### config.mk
export PLATFORM = asap7
export DESIGN_NAME = dmem_responder
export DESIGN_NICKNAME = d
export VERILOG_FILES = /design/src/rtl/dmem_defs.sv /design/src/rtl/dmem_array.sv /design/src/rtl/dmem_responder.sv
export SDC_FILE = /design/constraint.sdc
export NUM_CORES = 2
export LEC_CHECK = 0
export BUFFER_PORTS_ARGS = -buffer_cell BUFx2_ASAP7_75t_R
export CORE_MARGIN = 1
export CORE_UTILIZATION = 25
export CORNER = TC
export CTS_BUF_LIST = BUFx8_ASAP7_75t_R
export CTS_CLUSTER_SIZE = 28
export DETAILED_ROUTE_END_ITERATION = 10
export PLACE_DENSITY = 0.49
export REMOVE_ABC_BUFFERS = 1
export SLEW_MARGIN = 30
export SYNTH_ARGS = -nofsm -noshare
export SYNTH_HDL_FRONTEND = slang
export SYNTH_SLANG_ARGS = --single-unit
export TNS_END_PERCENT = 20
### constraint.sdc
# times in ps, capacitances in fF
create_clock -name clk -period 630 [get_ports clk]
set_clock_uncertainty 10 [all_clocks]
set_input_delay 0 -clock clk [delete_from_list [all_inputs] [get_ports clk]]
set_output_delay 0 -clock clk [all_outputs]
set_load 0.5 [all_outputs]
### src/rtl/dmem_defs.sv
// Shared definitions for the data-memory responder: FSM encoding and defaults.
package dmem_defs;

  typedef enum logic [1:0] {
    S_IDLE = 2'd0,
    S_WAIT = 2'd1,
    S_RESP = 2'd2
  } state_t;

  localparam int DEPTH_DEF = 64;
  localparam int WAIT_DEF  = 2;
  localparam int CNT_W     = 4;

endpackage

### src/rtl/dmem_array.sv
// Single-port word storage: synchronous write, combinational read port that the
// parent samples on the access edge. Contents are deliberately not reset.
module dmem_array #(
  parameter int DEPTH = 64,
  parameter int AW    = $clog2(DEPTH)
) (
  input  logic          clk,
  input  logic          we,
  input  logic [AW-1:0] idx,
  input  logic [31:0]   wdata,
  output logic [31:0]   rdata
);

  logic [31:0] mem [DEPTH];

  always_ff @(posedge clk) begin
    if (we) mem[idx] <= wdata;
  end

  assign rdata = mem[idx];

endmodule

### src/rtl/dmem_responder.sv
// Load/store responder with programmable wait states in front of a word memory.
// Misaligned requests skip the wait and respond with an error and zero data.
module dmem_responder
  import dmem_defs::*;
#(
  parameter int WAIT_CYCLES = WAIT_DEF,
  parameter int DEPTH       = DEPTH_DEF
) (
  input  logic        clk,
  input  logic        rst_n,
  input  logic        req_valid,
  output logic        req_ready,
  input  logic        req_write,
  input  logic [7:0]  req_addr,
  input  logic [31:0] req_wdata,
  output logic        rsp_valid,
  input  logic        rsp_ready,
  output logic [31:0] rsp_rdata,
  output logic        rsp_err
);

  localparam int AW = $clog2(DEPTH);
  localparam bit NO_WAIT = (WAIT_CYCLES == 0);

  state_t           state, state_nxt;
  logic [CNT_W-1:0] cnt;
  logic [AW-1:0]    idx_q;
  logic             write_q;
  logic [31:0]      wdata_q;

  logic             accept, mis_in, access;
  logic             acc_write;
  logic [AW-1:0]    acc_idx;
  logic [31:0]      acc_wdata, mem_rdata;

  assign accept = req_valid && (state == S_IDLE);
  assign mis_in = (req_addr[1:0] != 2'b00);

  // Zero-wait accesses happen on the accept edge, so they use the live request.
  always_comb begin
    access    = 1'b0;
    acc_write = write_q;
    acc_idx   = idx_q;
    acc_wdata = wdata_q;
    if (NO_WAIT) begin
      access    = accept && !mis_in;
      acc_write = req_write;
      acc_idx   = req_addr[AW+1:2];
      acc_wdata = req_wdata;
    end else begin
      access    = (state == S_WAIT) && (cnt == '0);
    end
  end

  dmem_array #(.DEPTH(DEPTH), .AW(AW)) u_array (
    .clk   (clk),
    .we    (access && acc_write),
    .idx   (acc_idx),
    .wdata (acc_wdata),
    .rdata (mem_rdata)
  );

  always_ff @(posedge clk or negedge rst_n) begin
    if (!rst_n) state <= S_IDLE;
    else        state <= state_nxt;
  end

  always_comb begin
    state_nxt = state;
    case (state)
      S_IDLE: if (accept) state_nxt = (mis_in || NO_WAIT) ? S_RESP : S_WAIT;
      S_WAIT: if (cnt == '0) state_nxt = S_RESP;
      S_RESP: if (rsp_ready) state_nxt = S_IDLE;
      default: state_nxt = S_IDLE;
    endcase
  end

  always_comb begin
    req_ready = (state == S_IDLE);
    rsp_valid = (state == S_RESP);
  end

  always_ff @(posedge clk or negedge rst_n) begin
    if (!rst_n) begin
      cnt       <= '0;
      idx_q     <= '0;
      write_q   <= 1'b0;
      wdata_q   <= '0;
      rsp_rdata <= '0;
      rsp_err   <= 1'b0;
    end else begin
      if (accept) begin
        idx_q   <= req_addr[AW+1:2];
        write_q <= req_write;
        wdata_q <= req_wdata;
      end
      if (accept && !mis_in && !NO_WAIT)
        cnt <= CNT_W'(WAIT_CYCLES - 1);
      else if (state == S_WAIT && cnt != '0)
        cnt <= cnt - 1'b1;
      if (accept && mis_in) begin
        rsp_rdata <= '0;
        rsp_err   <= 1'b1;
      end else if (access) begin
        rsp_rdata <= acc_write ? 32'h0 : mem_rdata;
        rsp_err   <= 1'b0;
      end
    end
  end

endmodule

### asap7_excerpts/config.mk
# Excerpt of asap7/config.mk
# The design's config.mk overrides what is set with ?=.
export DONT_USE_CELLS          = *x1p*_ASAP7* *xp*_ASAP7*
export DONT_USE_CELLS          += SDF* ICG*
export IO_PLACER_H             ?= M4
export IO_PLACER_V             ?= M5
export MIN_ROUTING_LAYER       ?= M2
export MIN_CLK_ROUTING_LAYER   ?= M4
export MAX_ROUTING_LAYER       ?= M7
### asap7_excerpts/tech.lef
# Excerpt of asap7/lef/asap7_tech_1x_201209.lef
LAYER M2
  TYPE ROUTING ;
  DIRECTION HORIZONTAL ;
  WIDTH 0.018 ;
  PITCH 0.045 0.036 ;
END M2
LAYER M3
  TYPE ROUTING ;
  DIRECTION VERTICAL ;
  PITCH 0.036 ;
  WIDTH 0.018 ;
END M3
LAYER M4
  TYPE ROUTING ;
  DIRECTION HORIZONTAL ;
  PITCH 0.048 ;
  WIDTH 0.024 ;
END M4
LAYER M5
  TYPE ROUTING ;
  DIRECTION VERTICAL ;
  PITCH 0.048 ;
  WIDTH 0.024 ;
END M5
LAYER M6
  TYPE ROUTING ;
  DIRECTION HORIZONTAL ;
  PITCH 0.064 ;
  WIDTH 0.032 ;
END M6
LAYER M7
  TYPE ROUTING ;
  DIRECTION VERTICAL ;
  PITCH 0.064 ;
  WIDTH 0.032 ;
  TYPE ROUTING ;
  DIRECTION VERTICAL ;
END M7
# Excerpt of asap7/lef/asap7sc7p5t_28_R_1x_220121a.lef
SITE asap7sc7p5t
  CLASS CORE ;
  SIZE 0.054 BY 0.270 ;
END asap7sc7p5t
### asap7_excerpts/setRC.tcl
# Excerpt of asap7/setRC.tcl
# kohm/um and fF/um, for estimates until the routed wires are extracted.
set_layer_rc -layer M2 -resistance 4.62311E-02 -capacitance 1.84542E-01
set_layer_rc -layer M3 -resistance 3.63251E-02 -capacitance 1.53955E-01
set_layer_rc -layer M4 -resistance 2.03083E-02 -capacitance 1.89434E-01
set_layer_rc -layer M5 -resistance 1.93005E-02 -capacitance 1.71593E-01
set_layer_rc -layer M6 -resistance 1.18619E-02 -capacitance 1.76146E-01
set_layer_rc -layer M7 -resistance 1.25311E-02 -capacitance 1.47030E-01
set_wire_rc -signal -resistance 3.23151E-02 -capacitance 1.73323E-01
set_wire_rc -clock -resistance 5.13971E-02 -capacitance 1.44549E-01
### asap7_excerpts/cells.lib
/* An excerpt, not the whole library; the values are those that the flow read. Cells: for some kinds
   of gate, the type with the most total area after synthesis. It also covers part of the worst
   setup path after synthesis. Delay tables are given for some arcs of that path. All files have the
   units and conditions of the first. Other cells, attributes and tables are omitted. */
/* asap7/lib/NLDM/asap7sc7p5t_AO_RVT_TT_nldm_211120.lib.gz */
library (asap7sc7p5t_AO_RVT_TT_nldm_211120) {
  delay_model : table_lookup;
  capacitive_load_unit (1,ff);
  leakage_power_unit : "1pW";
  time_unit : "1ps";
  voltage_unit : "1V";
  nom_temperature : 25;
  nom_voltage : 0.7;
  operating_conditions (PVT_0P7V_25C) {
    process : 1;
    temperature : 25;
    voltage : 0.7;
  }
  lu_table_template (delay_template_7x7_x1) {
    variable_1 : input_net_transition;
    variable_2 : total_output_net_capacitance;
  }
  cell (AOI21x1_ASAP7_75t_R) {
    area : 0.11664;
    leakage_power () {
      value : 126.959;
    }
    pin (Y) {
      direction : output;
      function : "(!A1 * !B) + (!A2 * !B)";
      max_capacitance : 23.04;
      timing () {
        related_pin : "A2";
        timing_sense : negative_unate;
        timing_type : combinational;
        cell_rise (delay_template_7x7_x1) {
          index_1 ("5, 10, 20, 40, 80, 160, 320");
          index_2 ("0.36, 0.72, 1.44, 2.88, 5.76, 11.52, 23.04");
          values ( \
            "8.81627, 10.2534, 13.0825, 18.6841, 29.846, 52.1161, 96.6249", \
            "10.205, 11.6247, 14.4887, 20.0967, 31.2791, 53.5571, 98.0454", \
            "12.4691, 14.1163, 17.1697, 22.8172, 33.9947, 56.2696, 100.784", \
            "15.6743, 17.6764, 21.3561, 27.8388, 39.3208, 61.6117, 106.311", \
            "20.0445, 22.7222, 27.3163, 35.4464, 48.9634, 72.4076, 117.14", \
            "26.1347, 29.6034, 35.6474, 46.218, 63.007, 91.2883, 138.723", \
            "35.3782, 39.8761, 47.9934, 61.3944, 83.2175, 118.549, 175.997" \
          );
        }
      }
    }
    pin (A1) {
      direction : input;
      capacitance : 1.11252;
    }
    pin (A2) {
      direction : input;
      capacitance : 0.963289;
    }
    pin (B) {
      direction : input;
      capacitance : 1.13437;
    }
  }
}
/* asap7/lib/NLDM/asap7sc7p5t_SEQ_RVT_TT_nldm_220123.lib */
library (asap7sc7p5t_SEQ_RVT_TT_nldm_220123) {
  lu_table_template (delay_template_7x7) {
    variable_1 : input_net_transition;
    variable_2 : total_output_net_capacitance;
  }
  cell (DFFASRHQNx1_ASAP7_75t_R) {
    area : 0.37908;
    pin (QN) {
      direction : output;
      function : "IQN";
      max_capacitance : 46.08;
      timing () {
        related_pin : "CLK";
        timing_sense : non_unate;
        timing_type : rising_edge;
        cell_rise (delay_template_7x7) {
          index_1 ("5, 10, 20, 40, 80, 160, 320");
          index_2 ("0.72, 1.44, 2.88, 5.76, 11.52, 23.04, 46.08");
          values ( \
            "51.286, 56.4726, 65.0016, 79.1087, 103.387, 149.391, 240.437", \
            "53.0107, 58.1956, 66.7304, 80.8384, 105.117, 151.12, 242.151", \
            "56.3661, 61.5683, 70.0939, 84.197, 108.496, 154.343, 245.679", \
            "61.9452, 67.1315, 75.668, 89.7751, 114.05, 160.054, 251.087", \
            "69.8395, 75.034, 83.5705, 97.6775, 121.97, 167.944, 259.157", \
            "80.5917, 85.7686, 94.3048, 108.414, 132.658, 178.637, 269.669", \
            "94.6007, 99.7828, 108.309, 122.414, 146.703, 192.672, 283.54" \
          );
        }
      }
    }
    pin (CLK) {
      direction : input;
      capacitance : 0.462899;
    }
    pin (D) {
      direction : input;
      capacitance : 0.561679;
    }
    pin (RESETN) {
      direction : input;
      capacitance : 0.73979;
    }
    pin (SETN) {
      direction : input;
      capacitance : 1.07945;
    }
    ff (IQN,IQNN) {
      clear : "!SETN";
      clocked_on : "CLK";
      next_state : "!D";
      preset : "!RESETN";
    }
  }
  cell (DFFHQNx1_ASAP7_75t_R) {
    area : 0.2916;
    leakage_power () {
      value : 229.737;
    }
    pin (QN) {
      direction : output;
      function : "IQN";
      max_capacitance : 46.08;
    }
    pin (CLK) {
      direction : input;
      capacitance : 0.474736;
    }
    pin (D) {
      direction : input;
      capacitance : 0.558822;
    }
    ff (IQN,IQNN) {
      clocked_on : "CLK";
      next_state : "!D";
    }
  }
}
/* asap7/lib/NLDM/asap7sc7p5t_SIMPLE_RVT_TT_nldm_211120.lib.gz */
library (asap7sc7p5t_SIMPLE_RVT_TT_nldm_211120) {
  cell (AND2x2_ASAP7_75t_R) {
    area : 0.08748;
    leakage_power () {
      value : 149.786;
    }
    pin (Y) {
      direction : output;
      function : "(A * B)";
      max_capacitance : 92.16;
    }
    pin (A) {
      direction : input;
      capacitance : 0.483326;
    }
    pin (B) {
      direction : input;
      capacitance : 0.526322;
    }
  }
  cell (NAND2x1_ASAP7_75t_R) {
    area : 0.08748;
    leakage_power () {
      value : 91.2355;
    }
    pin (Y) {
      direction : output;
      function : "(!A) + (!B)";
      max_capacitance : 46.08;
    }
    pin (A) {
      direction : input;
      capacitance : 0.990183;
    }
    pin (B) {
      direction : input;
      capacitance : 0.990331;
    }
  }
}
The excerpt's cells in the synthesized netlist
{"lib_cell": "DFFHQNx1", "n": 2048, "total_area_um2": 597.197}
{"lib_cell": "AOI21x1", "n": 1636, "total_area_um2": 190.823}
{"lib_cell": "AND2x2", "n": 1309, "total_area_um2": 114.511}
{"lib_cell": "NAND2x1", "n": 849, "total_area_um2": 74.271}
{"lib_cell": "DFFASRHQNx1", "n": 78, "total_area_um2": 29.568}
{"lib_cell": "other types (35)", "n": 4399, "total_area_um2": 416.973}
{"lib_cell": "all cells", "n": 10319, "total_area_um2": 1423.343}

Worst setup path after synthesis, arc by arc
OpenSTA, ideal clock, no wires.
{"block": "synth_path_start", "path_type": "reg2reg", "launch_clock_arrival_ps": 0.0}
{"lib_cell": "DFFASRHQNx1", "arc": "CLK->QN", "edges": "rise->rise", "input_transition_ps": 0.0, "output_load_fF": 3.45, "cell_delay_ps": 66.0, "t_out_ps": 66.0}
{"lib_cell": "AND4x1", "arc": "C->Y", "edges": "rise->rise", "input_transition_ps": 44.0, "output_load_fF": 2.68, "cell_delay_ps": 46.1, "t_out_ps": 112.1}
{"lib_cell": "AND3x2", "arc": "C->Y", "edges": "rise->rise", "input_transition_ps": 31.8, "output_load_fF": 3.12, "cell_delay_ps": 37.9, "t_out_ps": 150.1}
{"lib_cell": "AND3x1", "arc": "C->Y", "edges": "rise->rise", "input_transition_ps": 22.4, "output_load_fF": 0.63, "cell_delay_ps": 25.9, "t_out_ps": 176.0}
{"lib_cell": "BUFx3", "arc": "A->Y", "edges": "rise->rise", "input_transition_ps": 12.5, "output_load_fF": 6.15, "cell_delay_ps": 25.1, "t_out_ps": 201.0}
{"lib_cell": "BUFx6f", "arc": "A->Y", "edges": "rise->rise", "input_transition_ps": 22.1, "output_load_fF": 6.11, "cell_delay_ps": 22.9, "t_out_ps": 224.0}
{"lib_cell": "AND2x4", "arc": "B->Y", "edges": "rise->rise", "input_transition_ps": 13.5, "output_load_fF": 13.63, "cell_delay_ps": 33.3, "t_out_ps": 257.3}
{"lib_cell": "NAND2x1", "arc": "A->Y", "edges": "rise->fall", "input_transition_ps": 34.8, "output_load_fF": 5.09, "cell_delay_ps": 27.3, "t_out_ps": 284.6}
{"lib_cell": "BUFx3", "arc": "A->Y", "edges": "fall->fall", "input_transition_ps": 37.4, "output_load_fF": 9.62, "cell_delay_ps": 38.0, "t_out_ps": 322.7}
{"lib_cell": "AOI21x1", "arc": "A2->Y", "edges": "fall->rise", "input_transition_ps": 26.4, "output_load_fF": 0.56, "cell_delay_ps": 14.5, "t_out_ps": 337.1}
{"block": "synth_capture", "t_arrival_ps": 337.1, "t_required_ps": 599.1, "slack_ps": 262.0}

==> impl_metrics.tcl <==
set metrics [dict create \
    synth_area_per_cell_sq_um 0.138 \
    finalHoldViolations 0 \
    critPathMaxStageDelay_ps 108 \
    antennaDiodeCount 0 \
    min_period_ps 567 \
    min_period_over_period_pct 90.1 \
    tightest_slew_ps 236 \
    wirelength_m2_microns 20200 \
    rows 279 \
    crit_fanout 68 \
    numCtsBuffers 278 \
    routedWlPerCell_microns 4.24 \
    final_nets 10500 \
    postPlaceCellArea_sq_mm 0.00142 \
    root_buffer "BUFx8" \
    synth-seq-cells 2126 \
    power.density_mw_per_mm2 9370 \
    syn_to_final_growth_pct 7.02 \
    p_seq_share_pct 32.7 \
    pre_cts_slack_ps 90.0 \
    clock_power_share_pct 23.9 \
    io_pins 80 \
    cts_buffer_depth 4 \
    fin_cells 11600 \
    avgViaCountPerCell 8.83 \
    switchingPower_mw 5.84 \
    gp_congestion 0.593 \
    p_int_mw 8.43 \
    rsz0062_at_grt "false" \
    endpoint_kind "flip-flop" \
    crit_path_cell_trace "INVx8 -> BUFx10 -> BUFx24 -> NAND2x1 -> OA211x2 -> OR4x1 -> AO22x1 -> OR4x1 -> AO22x1" \
    placeableCoreArea_sq_mm 0.00568 \
    outcome "finished, final reports clean" \
    die_h_microns 77.5 \
    layout-drive-gt1-share_pct 31.7 \
    p_leak_nw 1550 \
    cts_tree "done" \
    final_max_slew_viol_count 0 \
    synth_top_cell_by_area "DFFHQNx1" \
    grt_use_total_pct 9.49 \
    drc 0 \
    vias 103000 \
    crit_type "reg2reg" \
    power_frac_comb_pct 43.4 \
    grt_first_pass_wirelength_microns 66400 \
    post-dp-hpwl_microns 31400 \
    syn_area_sq_mm 0.00142 \
    required_ps 742 \
    post_cts_resized 0 \
    synthArstFlopShare_pct 3.67 \
    dpl.cell_count 10800 \
    whs_ps 15.6 \
    yosys_warnings 1 \
    synth.top_cell.area_share_pct 42.0 \
    clock_sinks 2126 \
    ys_seq_area_share_pct 44.0 \
    grt_pass1_vias 85500 \
    hold_class "in2reg" \
    synth_flop_cell "DFFHQNx1" \
    m4WireLength_microns 5070 \
    m3_length_microns 23200 \
    grt_max_degree 102 \
    slew_headroom_pct 26.4 \
    synth_cell_type_count 40 \
    synth_cells 10300 \
    postCtsSetupBuffers 0 \
    dr.pass1.iters 5 \
    postLayoutCoreUtil_pct 26.8 \
    yosys-top-cells-area "DFFHQNx1 42%, AOI21x1 13%, AND2x2 8.0%" \
    wl_microns 49400 \
    max_freq_ghz 1.76 \
    die_w_microns 77.5 \
    floorplan.initialDensity_pct 25.1 \
    irDropWorstVdd_mv 5.78 \
    cts_htree_levels 5 \
    insertion_delay_ps 132 \
    critPathLaunchType "flip-flop" \
    antenna_left 0 \
    place.port_buffers 79 \
    cp.arrival_ps 679 \
    dieArea_sq_mm 0.00600 \
    clkTransAtPathRegs_ps 15 \
    fill_cells 24100 \
    fin_area_sq_mm 0.00152 \
    switching_share_pct 40.9 \
    final.setup.worst_slack_ps 62.6 \
    critPathSlowestCell "DFFASRHQNx1" \
    maxCapViolCount 0 \
    overflow 0 \
    drt_iter0_markers 1810 \
    finalSetupViolCount 0 \
]
==> flip-flops by register name, indices dropped and copies added, names as in the netlist <==
register,flops
acc_write,1
rsp_rdata,32
u_array.mem,2048
acc_wdata,32
cnt,4
rsp_err,1
state,2
acc_idx,6
==> synthesized netlist by cell type (all sizes together), types with 78 or more instances <==
cell and n:
AOI21 1636, INV 442, BUF 1092, DFFASRHQN 78
OA211 281, DFFHQN 2048, AO22 104, OR4 150
AND2 1313, AO221 97, AND3 771, NAND2 868
OAI22 467, AO21 282, OA21 436
==> what timing repair did <==
item | 4_1_cts | 5_1_grt
setup endpoints to repair | 0 | 0
hold buffers | 379 | 0
endpoints found under the hold margin | 156 | 0
==> kinds of logic after synthesis <==
| logic type | Yosys count | synth area share (%) |
|---|---|---|
| flops | 2126 | 44.0 |
| simple gates | 3206 | 20.0 |
| buf+inv | 1534 | 7.24 |
| xor+xnor | 1 | 0.0113 |
| compound gates | 3451 | 28.7 |
| other cells | 1 | 0.00307 |
==> power by group through the flow <==
stage / combinational [mW] / clock [mW] / sequential, mW
floorplan: 3.02 / 0 / 5.22
global placement: 5.84 / 0 / 4.81
detailed placement: 5.85 / 0 / 4.80
CTS: 6.01 / 3.42 / 4.68
global route: 6.35 / 3.57 / 4.69
finish: 6.19 / 3.41 / 4.67
==> final cells by class <==
| cell class | count | area [sq um] | area share (%) |
|---|---|---|---|
| repair buffers | 872 | 84.8 | 5.57 |
| well taps | 979 | 28.5 | 1.87 |
| flip-flops and latches | 2126 | 627 | 41.1 |
| clock buffers | 335 | 58.6 | 3.85 |
| clock inverters | 146 | 8.09 | 0.531 |
| multi-input cells | 6658 | 693 | 45.5 |
| tie cells | 78 | 3.41 | 0.224 |
| inverters | 442 | 19.5 | 1.28 |
==> layout by cell type, fill, tap and decap left out, types with 5 or more instances in the layout <==
master,count
OA21x2,436
DFFHQNx1,2048
DFFASRHQNx1,78
TIEHIx1,78
AO21x1,282
OAI21x1,19
AO22x1,101
OA211x2,281
AO221x1,97
BUFx2,457
INVx6,5
NOR2x1,37
INVx4,9
BUFx3,263
OR3x1,40
NAND2x2,19
OAI22x1,467
AND2x2,1309
BUFx10,21
BUFx8,335
AO32x1,62
AND3x1,770
OA222x2,17
AO222x2,24
NAND2x1,849
OR2x2,20
AOI22x1,11
INVx2,8
BUFx6f,110
AOI21x1,1636
INVx3,9
OR4x1,150
INVx1,553
OA22x2,15
BUFx24,14
==> routing by layer <==
layer  global-route usage (%)  part of all wire [%]  up-vias
M7                     0.0101                 0.010        -
M6                          0                 0.018        2
M5                       1.17                   1.8        8
M4                       3.34                    10      588
M3                       18.8                    47     5607
M2                       23.0                    41    60900
M1                          -                     -    35700
==> worst paths after layout <==
check / slack [ps] / to / cells after the start / from
worst max-delay path: 63 / rsp_rdata[18]$_DFFE_PN0P_ / 9 / acc_idx[0]$_DFFE_PN0P_
min in group asynchronous: 40 / acc_wdata[14]$_DFFE_PN0P_ / 12 / rst_n
worst min register to register: 41 / u_array.mem[12][9]$_DFFE_PP_ / 1 / u_array.mem[12][9]$_DFFE_PP_
worst max register to register: 63 / rsp_rdata[18]$_DFFE_PN0P_ / 9 / acc_idx[0]$_DFFE_PN0P_
worst min-delay path: 16 / acc_wdata[10]$_DFFE_PN0P_ / 9 / req_wdata[10]
max in group asynchronous: 471 / rsp_rdata[19]$_DFFE_PN0P_ / 13 / rst_n
==> critical path, delay by kind of cell, from the launching register on <==
kind,cells,cell delay [ps]
AO/OA/AOI/OAI,3,120
flip-flops,1,108
AND/OR/NAND/NOR,3,112
buffers and inverters,3,141
==> metrics by stage <==
step	TNS (ps)	power, mW
2_1_floorplan	-5421430	8.25
3_3_place_gp	0	10.7
3_5_place_dp	0	10.7
4_1_cts	0	14.1
5_1_grt	0	14.6
6_report	0	14.3
Note: power is estimated with default switching activity, not from simulation.
